## config.mk

```make
export PLATFORM = asap7
export DESIGN_NAME = regfile_write_queue
export DESIGN_NICKNAME = d
export VERILOG_FILES = /design/src/rtl/regfile_pkg.sv /design/src/rtl/wq_fwd_match.sv /design/src/rtl/regfile_write_queue.sv
export SDC_FILE = /design/constraint.sdc
export NUM_CORES = 1
export LEC_CHECK = 0
export ABC_AREA = 1
export ABC_CLOCK_PERIOD_IN_PS = 845
export BUFFER_PORTS_ARGS = -buffer_cell BUFx2_ASAP7_75t_R
export CAP_MARGIN = 5
export CORE_AREA = 1 1 26.3 26.5
export CORNER = TC
export DETAILED_ROUTE_END_ITERATION = 10
export DIE_AREA = 0 0 27.3 27.5
export GPL_TIMING_DRIVEN = 1
export PLACE_DENSITY = 0.59
export SLEW_MARGIN = 0
export SYNTH_ARGS = -nofsm -noshare
export SYNTH_HDL_FRONTEND = slang
export SYNTH_SLANG_ARGS = --single-unit
```

## constraint.sdc

```tcl
# times in ps, capacitances in fF
create_clock -name clk -period 845 [get_ports clk]
set_input_delay 42.25 -clock clk [delete_from_list [all_inputs] [get_ports clk]]
set_output_delay 42.25 -clock clk [all_outputs]
set_load 2 [all_outputs]
```

## src/rtl/regfile_pkg.sv

```systemverilog
// Shared definitions for the register-file write path.
//   ADDR_W / DATA_W : register address and data widths of the 32x32 file
//   NUM_REGS        : number of architectural registers
//   ZERO_REG        : hard-wired zero register, never written
//   wq_entry_t      : one pending write {addr, data}
package regfile_pkg;

    localparam int ADDR_W   = 5;
    localparam int DATA_W   = 32;
    localparam int NUM_REGS = 32;

    localparam logic [ADDR_W-1:0] ZERO_REG = '0;

    typedef struct packed {
        logic [ADDR_W-1:0] addr;
        logic [DATA_W-1:0] data;
    } wq_entry_t;

endpackage

```

## src/rtl/wq_fwd_match.sv

```systemverilog
// Forwarding lookup over the pending-write queue.
//   entries : queue storage, indexed by physical slot
//   valid   : per-slot occupancy mask
//   head    : slot of the oldest entry
//   addr    : lookup register address
//   hit     : some valid entry targets addr (never for the zero register)
//   data    : value of the newest matching entry, else 0
module wq_fwd_match
    import regfile_pkg::*;
#(
    parameter int DEPTH = 4
) (
    input  wq_entry_t                    entries [DEPTH],
    input  logic [DEPTH-1:0]             valid,
    input  logic [$clog2(DEPTH)-1:0]     head,
    input  logic [ADDR_W-1:0]            addr,
    output logic                         hit,
    output logic [DATA_W-1:0]            data
);

    localparam int PTR_W = $clog2(DEPTH);

    logic [PTR_W-1:0] idx;

    // Walk oldest to newest; a later match overwrites an earlier one, so the
    // entry closest to the tail wins.
    always_comb begin
        hit  = 1'b0;
        data = '0;
        idx  = '0;
        for (int k = 0; k < DEPTH; k++) begin
            idx = head + PTR_W'(k);
            if (valid[idx] && (addr != ZERO_REG) && (entries[idx].addr == addr)) begin
                hit  = 1'b1;
                data = entries[idx].data;
            end
        end
    end

endmodule

```

## src/rtl/regfile_write_queue.sv

```systemverilog
// In-order write queue feeding the register file write port.
//   clk, rst                 : clock, synchronous active-high reset
//   wb_valid/wb_ready        : writeback request handshake (ready = not full)
//   wb_addr, wb_data         : writeback destination and value
//   drain_en                 : register file accepts a write this cycle
//   RegWrite                 : write strobe (head entry committed on this edge)
//   Register_Write_Adress    : head entry address, 0 when empty
//   Write_Data               : head entry data, 0 when empty
//   fwd_addr_a/b             : operand lookup addresses
//   fwd_hit_a/b, fwd_data_a/b: newest pending value for each lookup
//   count, empty, full       : occupancy status
module regfile_write_queue #(
    parameter int DEPTH  = 4,
    parameter int DATA_W = regfile_pkg::DATA_W,
    parameter int ADDR_W = regfile_pkg::ADDR_W
) (
    input  logic                        clk,
    input  logic                        rst,
    input  logic                        wb_valid,
    output logic                        wb_ready,
    input  logic [ADDR_W-1:0]           wb_addr,
    input  logic [DATA_W-1:0]           wb_data,
    input  logic                        drain_en,
    output logic                        RegWrite,
    output logic [ADDR_W-1:0]           Register_Write_Adress,
    output logic [DATA_W-1:0]           Write_Data,
    input  logic [ADDR_W-1:0]           fwd_addr_a,
    input  logic [ADDR_W-1:0]           fwd_addr_b,
    output logic                        fwd_hit_a,
    output logic                        fwd_hit_b,
    output logic [DATA_W-1:0]           fwd_data_a,
    output logic [DATA_W-1:0]           fwd_data_b,
    output logic [$clog2(DEPTH+1)-1:0]  count,
    output logic                        empty,
    output logic                        full
);

    import regfile_pkg::*;

    localparam int PTR_W = $clog2(DEPTH);
    localparam int CNT_W = $clog2(DEPTH + 1);

    wq_entry_t        mem_q [DEPTH];
    logic [PTR_W-1:0] head_q, head_d;
    logic [PTR_W-1:0] tail_q, tail_d;
    logic [CNT_W-1:0] count_q, count_d;

    logic             push_fire;
    logic             push_store;
    logic             pop;
    wq_entry_t        head_entry;
    logic [DEPTH-1:0] valid_mask;
    logic [PTR_W-1:0] offset;

    // Status is derived only from registered occupancy, so wb_ready has no
    // combinational path from drain_en.
    assign empty    = (count_q == '0);
    assign full     = (count_q == CNT_W'(DEPTH));
    assign wb_ready = !full;
    assign count    = count_q;

    // Writes to the zero register complete the handshake but are dropped.
    assign push_fire  = wb_valid && wb_ready;
    assign push_store = push_fire && (wb_addr != ZERO_REG);

    assign head_entry            = mem_q[head_q];
    assign RegWrite              = !empty && drain_en && !rst;
    assign pop                   = RegWrite;
    assign Register_Write_Adress = empty ? '0 : head_entry.addr;
    assign Write_Data            = empty ? '0 : head_entry.data;

    always_comb begin
        head_d  = head_q + PTR_W'(pop);
        tail_d  = tail_q + PTR_W'(push_store);
        count_d = count_q + CNT_W'(push_store) - CNT_W'(pop);
    end

    always_ff @(posedge clk) begin
        if (rst) begin
            head_q  <= '0;
            tail_q  <= '0;
            count_q <= '0;
        end else begin
            head_q  <= head_d;
            tail_q  <= tail_d;
            count_q <= count_d;
        end
    end

    // Storage is not reset; occupancy alone decides what is valid.
    always_ff @(posedge clk) begin
        if (push_store && !rst) begin
            mem_q[tail_q].addr <= wb_addr;
            mem_q[tail_q].data <= wb_data;
        end
    end

    // A slot is occupied when its distance from head is below count.
    always_comb begin
        valid_mask = '0;
        offset     = '0;
        for (int i = 0; i < DEPTH; i++) begin
            offset        = PTR_W'(i) - head_q;
            valid_mask[i] = (CNT_W'(offset) < count_q);
        end
    end

    wq_fwd_match #(.DEPTH(DEPTH)) u_fwd_a (
        .entries (mem_q),
        .valid   (valid_mask),
        .head    (head_q),
        .addr    (fwd_addr_a),
        .hit     (fwd_hit_a),
        .data    (fwd_data_a)
    );

    wq_fwd_match #(.DEPTH(DEPTH)) u_fwd_b (
        .entries (mem_q),
        .valid   (valid_mask),
        .head    (head_q),
        .addr    (fwd_addr_b),
        .hit     (fwd_hit_b),
        .data    (fwd_data_b)
    );

endmodule

```

==> Yosys cells after proc, flatten, opt, wreduce, memory -nomap -nowiden <==
Index checks and enable logic that the tools add are counted.
{ "op_classes": {"eq_ne": 9, "add_sub_neg": 11, "order_cmp": 14, "muxes": 44, "reduce_logical": 29, "bitwise_logic": 5} }
{ "op_table": {"columns": ["cell", "count"], "rows": [
  ["2-to-1 mux 37 bit", 9],
  ["2-to-1 mux 32 bit", 10],
  ["binary-select mux 37 bit (select 2 bit)", 4],
  ["bitwise mux 148 bit", 2],
  ["demux 37 bit (select 2 bit)", 2],
  ["== test 5 bit", 8],
  ["logical AND 1 bit", 22],
  ["greater-or-equal comparator 3 bit (second input constant)", 5],
  ["inverter 2 -> 3 bit", 5],
  ["nonzero test 5 bit", 3],
  ["less-than comparator 2 x 3 -> 1 bit", 4],
  ["less-than comparator 2 x 3 -> 1 bit (second input constant)", 4],
  ["2-to-1 mux 1 bit", 12],
  ["binary-select mux 1 bit (select 2 bit)", 4],
  ["2-to-1 mux 5 bit", 1],
  ["adder 2 x 1 -> 2 bit", 2],
  ["adder 2 bit (second input constant)", 2],
  ["subtractor 1 x 2 -> 2 bit (first input constant)", 2],
  ["subtractor 2 bit (first input constant)", 2],
  ["adder 3 x 1 -> 3 bit", 1],
  ["== test 3 bit (second input constant)", 1],
  ["zero test 1 bit", 3],
  ["zero test 3 bit", 1],
  ["less-than comparator 3 x 1 -> 1 bit (second input constant)", 1],
  ["other kinds (2)", 2]
]} }
{ "word_totals": {"wordCells": 123, "output_inout_bits": 110, "register_bits": 155, "in_bits": 51} }

==> Longest topological paths before layout <==
Gate-level depths: netlist of the first run.
{ "depth": {"word_depth": 10, "ltp_mapped": 16, "depth_no_buf": 12} }

==> Modules after synthesis <==
A second synthesis of the first run with hierarchy kept.
{ "unflattened": {"hier_cells": 3295, "hier_area_um2": 331.782} }
{ "modules_own_cells": {"columns": ["mod", "seq_area_each_um2", "instances", "cells_each", "area_each_um2"], "rows": [
  ["wq_fwd_match", 0.000, 2, 1167, 109.088],
  ["regfile_write_queue", 45.198, 1, 961, 113.607]
]} }

==> Least setup slack after synthesis of the first run <==
No wires, ideal clock.
{ "synth_timing": {"path_kind": "flip-flop to output port", "start": "register head_q[0]", "end": "output fwd_data_b[21]", "slack_ps": 445.2, "path_stages_with_launch": 15, "t_arrival_ps": 357.5, "required_ps": 802.8, "path_cell_list": "DFFHQNx1 > BUFx6f > INVx4 > BUFx3 > NAND2x1 > AND3x1 > OAI21x1 > NAND2x1 > NOR2x1 > NAND3x2 > INVx2 > BUFx6f > BUFx4f > AOI21x1 > OAI21x1"} }
{ "synth_via": {"elab_chain_len": 10, "word_cells_on_any_way": 51} }
{ "synth_rtl": {"columns": ["item", "line", "rtl"], "rows": [
  ["from (decl)", "regfile_write_queue.sv:44", "logic [PTR_W-1:0] head_q, head_d;"],
  ["from (signal assigned)", "regfile_write_queue.sv:80", "head_q <= '0;"],
  ["from (signal assigned)", "regfile_write_queue.sv:84", "head_q <= head_d;"],
  ["subtractor 1 x 2 -> 2 bit (tied with other cells)", "regfile_write_queue.sv:103", "offset = PTR_W'(i) - head_q;"],
  ["less-than comparator 2 x 3 -> 1 bit (tied with other cells)", "regfile_write_queue.sv:104", "valid_mask[i] = (CNT_W'(offset) < count_q);"],
  ["binary-select mux 1 bit (select 2 bit) (tied with other cells)", "wq_fwd_match.sv:33", "if (valid[idx] && (addr != ZERO_REG) && (entries[idx].addr == addr)) begin"],
  ["2-to-1 mux 1 bit (not written as such) / 2-to-1 mux 37 bit (equally long branches)", "wq_fwd_match.sv:33", null],
  ["logical AND 1 bit (tied with other cells)", "wq_fwd_match.sv:33", null],
  ["logical AND 1 bit / == test 5 bit (equally long branches)", "wq_fwd_match.sv:33", null],
  ["2-to-1 mux 32 bit / logical AND 1 bit (equally long branches)", "wq_fwd_match.sv:33", null],
  ["2-to-1 mux 32 bit (2 in series)", "wq_fwd_match.sv:33", null],
  ["2-to-1 mux 32 bit *", "wq_fwd_match.sv:33", null],
  ["to (decl)", "regfile_write_queue.sv:32", "output logic [DATA_W-1:0] fwd_data_b,"]
]} }
Every way passes the cells marked *; elsewhere a longest branch is shown, timed or not. The select of a mux whose other input is x is not followed.

==> Worst setup path in the final report of the first run <==
{ "layout_timing": {"start": "register head_q[1]", "end": "output fwd_data_b[9]"} }
Same word-level chain as after synthesis.

==> results of run 1 <==
==> registers in the layout, summed over array words and instances (netlist names) <==
signal	cells
count	3
head_q	2
mem_q	148
tail_q	2
==> timing repair <==
item / in CTS / in global routing
endpoints found under the hold margin: 152 / 0
hold buffers: 39 / 0
gates resized for setup: 0 / 0
==> final timing paths <==
check                           slack, ps       endpoint
worst max register to register        369      mem_q[85]
worst max-delay path                  123  fwd_data_b[9]
worst min-delay path                    5      mem_q[66]
worst min register to register         74       mem_q[3]
==> cell usage after synthesis, types with 2 or more instances <==
library cell and number:
AOI211x1 3, INVx1 53, DFFHQNx1 155, BUFx6f 12
AND2x2 216, AND3x1 19, BUFx4f 5, NAND3x2 4
OA21x2 11, OAI21x1 247, BUFx12f 2, NOR2x1 339
OAI22x1 2, BUFx2 126, AOI21x1 143, AO21x1 378
NAND3x1 82, XOR2x2 14, OR2x2 66, NOR3x1 8
NAND2x1 56, BUFx3 20, BUFx5 3
==> area by class of cell <==
cell class / count / area share
clock buffer: 25 / 0.0314
clock inverter: 7 / 0.00291
inverter: 55 / 0.0105
multi-input combinational: 1594 / 0.665
sequential: 155 / 0.188
tap: 236 / 0.0286
timing repair buffer: 227 / 0.0740
==> cells in the final DEF, fill, tap and decap left out, drive strengths merged, types with 2 or more instances in the layout <==
cell    instances
NOR2          339
OAI21         247
NAND2          57
NAND3          86
AOI211          3
AND3           19
OA21           11
INV            62
AND2          216
AOI21         143
DFFHQN        155
XOR2           14
OAI22           2
AO21          378
BUF           252
NOR3            8
OR2            66
==> logic make-up (layout without fill, tap and decap cells) <==
group	after synthesis	after routing	share of synthesized area
AO/OA/AOI/OAI	785	785	0.363
XOR/XNOR	15	15	0.0108
adder cells (fa/ha/maj)	1	1	0.000920
buffers and inverters	224	314	0.0753
flip-flops	155	155	0.204
AND/OR/NAND/NOR	793	793	0.346
==> worst register-to-register path: stages (launching register included) <==
cell	delay, ps
DFFHQNx1	75
NAND2x1	31
NOR2x1	19
INVx1	20
NAND3x1	25
NOR2x1	28
AND3x1	111
BUFx6f	69
NOR2x1	62
AO21x1	26
==> power by group <==
group	internal (mW)	switching [mW]	leakage, nW
Sequential	0.422	0.120	35.4
Clock	0.196	0.106	12.8
Combinational	0.709	0.894	169
==> layer usage <==
layer,track usage,vias up,routed length [microns]
M1,-,6762,-
M2,0.229,9583,2400
M3,0.187,968,2810
M4,0.0231,105,538
M5,0.0174,2,137
M6,0,0,0
M7,0,-,0
==> stage by stage <==
step	util	setup WS [ps]	cells	hold slack, ps	instance area [sq um]
2_1_floorplan	-	445	1973	50.4	222
3_3_place_gp	0.358	217	2226	70.7	229
3_5_place_dp	0.358	207	2228	71.4	230
4_1_cts	0.375	119	2299	0.643	241
5_1_grt	0.375	89.8	2299	1.20	241
6_report	0.375	123	2299	4.96	241
==> impl_metrics.yaml, run 1 <==
sta:
  setup_viol: 0
  fmaxAchievable_ghz: 1.39
  hold_viol_final: 0
  slew_headroom: 0.0787
  fin_worst_skew_ps: 7.14
  drv_slew: 0
  tns_ps: 0
  timing.final.crit_share: 0.854
  worstMarginPinSlew_ps: 295
  layout_min_cycle_time_ps: 722
  grt_setup_unrepaired: "no"
routing:
  drt_first_pass_iters: 5
  drc: 0
  drtAntennaViolNets: 0
  vias: 17420
  drtIter0Drc: 266
  viasPerCell: 7.58
  routedWlPerCell_microns: 2.56
  wirelength_mm: 5.89
global_route:
  grt_max_degree: 91
  grt_pass1_wl_mm: 8.87
  grt_pass1_vias: 15797
  grt_overflow: 0
  grt_usage: 0.0938
worst_hold_path:
  hold_path_class: "primary input to register"
  hold_depth: 3
  hold_start: "wb_data[29]"
critical_path:
  reg2reg_from: "count[1]"
  critical-path-top-delay-family: "simple AND/OR/NAND/NOR gates"
  crit_path_start: "head_q[1]"
  slowest_delay_ps: 131
  crit_cells: 11
  cp-end-kind: "primary output"
  critical_path_buf_inv_count: 2
  ff2ff_path_depth: 9
  critPathMaxFanout: 42
  arrival_ps: 680
  crit_slowest_cell: "XOR2x2"
  required_ps: 803
  critPathLaunchType: "register"
  crit_top_cell: "OAI21x1"
  worstSetupPathType: "register to primary output"
  cp_cell_sequence: "XOR2x2 > OAI21x1 > NAND2x1 > NOR2x1 > OAI21x1 > NOR2x1 > BUFx3 > NAND3x1 > AOI21x1 > OAI21x1 > BUFx2"
clock_tree:
  cts_buffers: 17
  root_buffer: "BUFx8"
  clkTransAtPathRegs_ps: 16
  clock_path_buffers: 2
  cts.sinks: 155
  htree_levels: 4
  clock_latency_ps: 81
  cts_tree: "built"
  cts_setup_buffers: 0
placed_design:
  dp_hpwl_mm: 4.09
  numPortBuffers: 160
  gp_congestion: 0.586
floorplan:
  die_w_microns: 27.3
  die_area_sq_um: 751
  core_area_sq_um: 641
  pin_count: 161
  die_h_microns: 27.5
  core.rowCount: 94
  initial_core_util: 0.346
flow_run:
  drv_cap: 0
yosys:
  synth_top_area_cell: "DFFHQNx1"
  synthArstFlopShare: 0
  synth.avg_cell_area_sq_um: 0.113
  netlist_instances: 1973
  ys.flop_type: "DFFHQNx1"
  yosys.area.top_type_share: 0.204
  synth-seq-cells: 155
  yosys_warnings: 1
  yosys.cell_types.count: 32
  syn_area_sq_um: 222
  synth_nets: 2025
  seq_area_frac_synth: 0.204
  synthTopCellsByArea: "DFFHQNx1 (20%), AO21x1 (15%), NOR2x1 (13%), OAI21x1 (13%), AND2x2 (8.5%)"
cells_and_area:
  final_nets: 2102
  areaGrowthSynthToFinish_pct: 8.49
  drive_gt1_frac: 0.280
  multi_input_area_sq_um: 160
  final.fill_count: 3175
  seq_area_sq_um: 45.2
  antenna_cells: 0
power:
  p_total_mw: 2.45
  p_per_area_nw_per_um2: 10200
  ir_worst_vdd_uv: 2940
  total_leakage_power_nw: 218
status:
  status: "finished, final reports clean"
No activity file was read; power rests on OpenSTA's default activity.
==> run 2: changes to the inputs <==
Settings changed: CTS_BUF_LIST set to BUFx4_ASAP7_75t_R BUFx8_ASAP7_75t_R BUFx16f_ASAP7_75t_R.
==> run 2 against run 1 <==
Net effect:
- clock-buffer cell count shrank 1
- critical path type unchanged
- cell area fell by 0.19%
- cell count did not move
==> impl_metrics.yaml, run 2 (synthesis results as in run 1) <==
status:
  status: "finished, final reports clean"
floorplan:
  core.rowCount: 94
  die_w_microns: 27.3
  die_area_sq_um: 751
  initial_core_util: 0.346
  core_area_sq_um: 641
  pin_count: 161
  die_h_microns: 27.5
cells_and_area:
  antenna_cells: 0
  layout_common_cells: "AO21x1 (378), NOR2x1 (339), OAI21x1 (247)"
  largest_register_ff_count: 148
  final_nets: 2102
  seq_area_sq_um: 45.2
  areaGrowthSynthToFinish_pct: 8.28
  layout_commonest_cell: "AO21x1"
  final.fill_count: 3180
  drive_gt1_frac: 0.280
  top_register: "mem_q"
  multi_input_area_sq_um: 160
routing:
  vias: 17337
  wl_m3_mm: 2.80
  drt_first_pass_iters: 6
  wirelength_mm: 5.89
  viasPerCell: 7.54
  drtIter0Drc: 300
  routedWlPerCell_microns: 2.56
  drtAntennaViolNets: 0
  drc: 0
  wl_m2_mm: 2.41
  m4WireLength_microns: 545
placed_design:
  pre_cts_ws_ps: 207
  numPortBuffers: 160
  dp_hpwl_mm: 4.09
  gp_congestion: 0.586
sta:
  hold_viol_final: 0
  drv_slew: 0
  fin_ws_ps: 125
  worstMarginPinSlew_ps: 312
  tns_ps: 0
  fin_worst_skew_ps: 7.34
  timing.final.crit_share: 0.853
  slew_headroom: 0.0257
  grt_setup_unrepaired: "no"
  layout_min_cycle_time_ps: 720
  setup_viol: 0
  fmaxAchievable_ghz: 1.39
critical_path:
  critPathLaunchType: "register"
  required_ps: 803
  crit_top_cell: "OAI21x1"
  reg2reg_from: "count[1]"
  arrival_ps: 678
  worstSetupPathType: "register to primary output"
  critPathMaxFanout: 42
  ff2ff_setup_slack_ps: 371
  timing.rr.end: "mem_q[85]"
  cp_cell_sequence: "XOR2x2 > OAI21x1 > NAND2x1 > NOR2x1 > OAI21x1 > NOR2x1 > BUFx3 > NAND3x1 > AOI21x1 > OAI21x1 > BUFx2"
  slowest_delay_ps: 132
  crit_slowest_cell: "XOR2x2"
  cp-end-kind: "primary output"
  crit_path_start: "head_q[1]"
  ff2ff_path_depth: 9
clock_tree:
  clock_path_buffers: 2
  cts_buffers: 17
  cts.sinks: 155
  post_cts_resized: 0
  clock_latency_ps: 82
  clkTransAtPathRegs_ps: 16
  root_buffer: "BUFx8"
  cts_tree: "built"
  htree_levels: 4
power:
  p_per_area_nw_per_um2: 10100
  ir_worst_vdd_uv: 2960
  total_leakage_power_nw: 217
flow_run:
  drv_cap: 0
global_route:
  grt_overflow: 0
  grt_usage: 0.0939
  grt_pass1_vias: 15797
  grt_max_degree: 91
  grt_pass1_wl_mm: 8.87
worst_hold_path:
  hold_start: "wb_data[29]"
  hold_path_end: "mem_q[66]"
  hold_depth: 3
  hold_path_class: "primary input to register"
## run 2: report_power, final
part / switching, mW / leakage (nW) / total, mW / internal, mW
sequential: 0.120 / 35.4 / 0.542 / 0.422
combinational: 0.894 / 169 / 1.60 / 0.709
clock: 0.106 / 12.0 / 0.287 / 0.181
## run 2: stage by stage
stage	instance area [sq um]	hold slack, ps	std cells	utilization	power, mW
floorplan	222	50.4	1973	-	1.94
global placement	229	70.7	2226	0.358	2.12
detailed placement	230	71.4	2228	0.358	2.15
CTS	240	0.515	2299	0.375	2.44
global route	240	0.746	2299	0.375	2.53
finish	240	4.34	2299	0.375	2.43
## run 2: how the worst max path moves through the flow
stage                     endpoint  slack, ps  cells after the start
floorplan           fwd_data_b[21]        445                     14
global placement     fwd_data_b[3]        217                     11
detailed placement   fwd_data_b[9]        207                     11
CTS                  fwd_data_b[9]        118                     11
global route         fwd_data_b[3]         89                     11
finish               fwd_data_b[4]        125                     11
## run 2: routing by layer
| metal | GRT usage | vias to the layer above | share of wire |
|---|---|---|---|
| M1 | - | 6762 | - |
| M2 | 0.229 | 9564 | 0.41 |
| M3 | 0.187 | 908 | 0.48 |
| M4 | 0.0247 | 101 | 0.093 |
| M5 | 0.0161 | 2 | 0.023 |
| M6 | 0 | 0 | 0 |
| M7 | 0 | - | 0 |
## run 2: area by class of cell
cell class / count / area share
Multi-Input combinational cell: 1594 / 0.666
Tap cell: 236 / 0.0286
Clock buffer: 24 / 0.0293
Clock inverter: 8 / 0.00315
Inverter: 55 / 0.0106
Sequential cell: 155 / 0.188
Timing Repair Buffer: 227 / 0.0742
## run 2: critical path: cells and delay by family (launching register included)
| kind | cells | cell delay [ps] |
|---|---|---|
| and+or+nand+nor | 4 | 148 |
| xor gates and xnor gates | 1 | 132 |
| AOI/OAI and AO/OA | 4 | 101 |
| DFF | 1 | 96 |
| buffers and inverters | 2 | 94 |
## run 2: timing repair
action                    CTS  global route
setup buffers               0             0
hold endpoints to repair  152             0
hold buffers               39             0
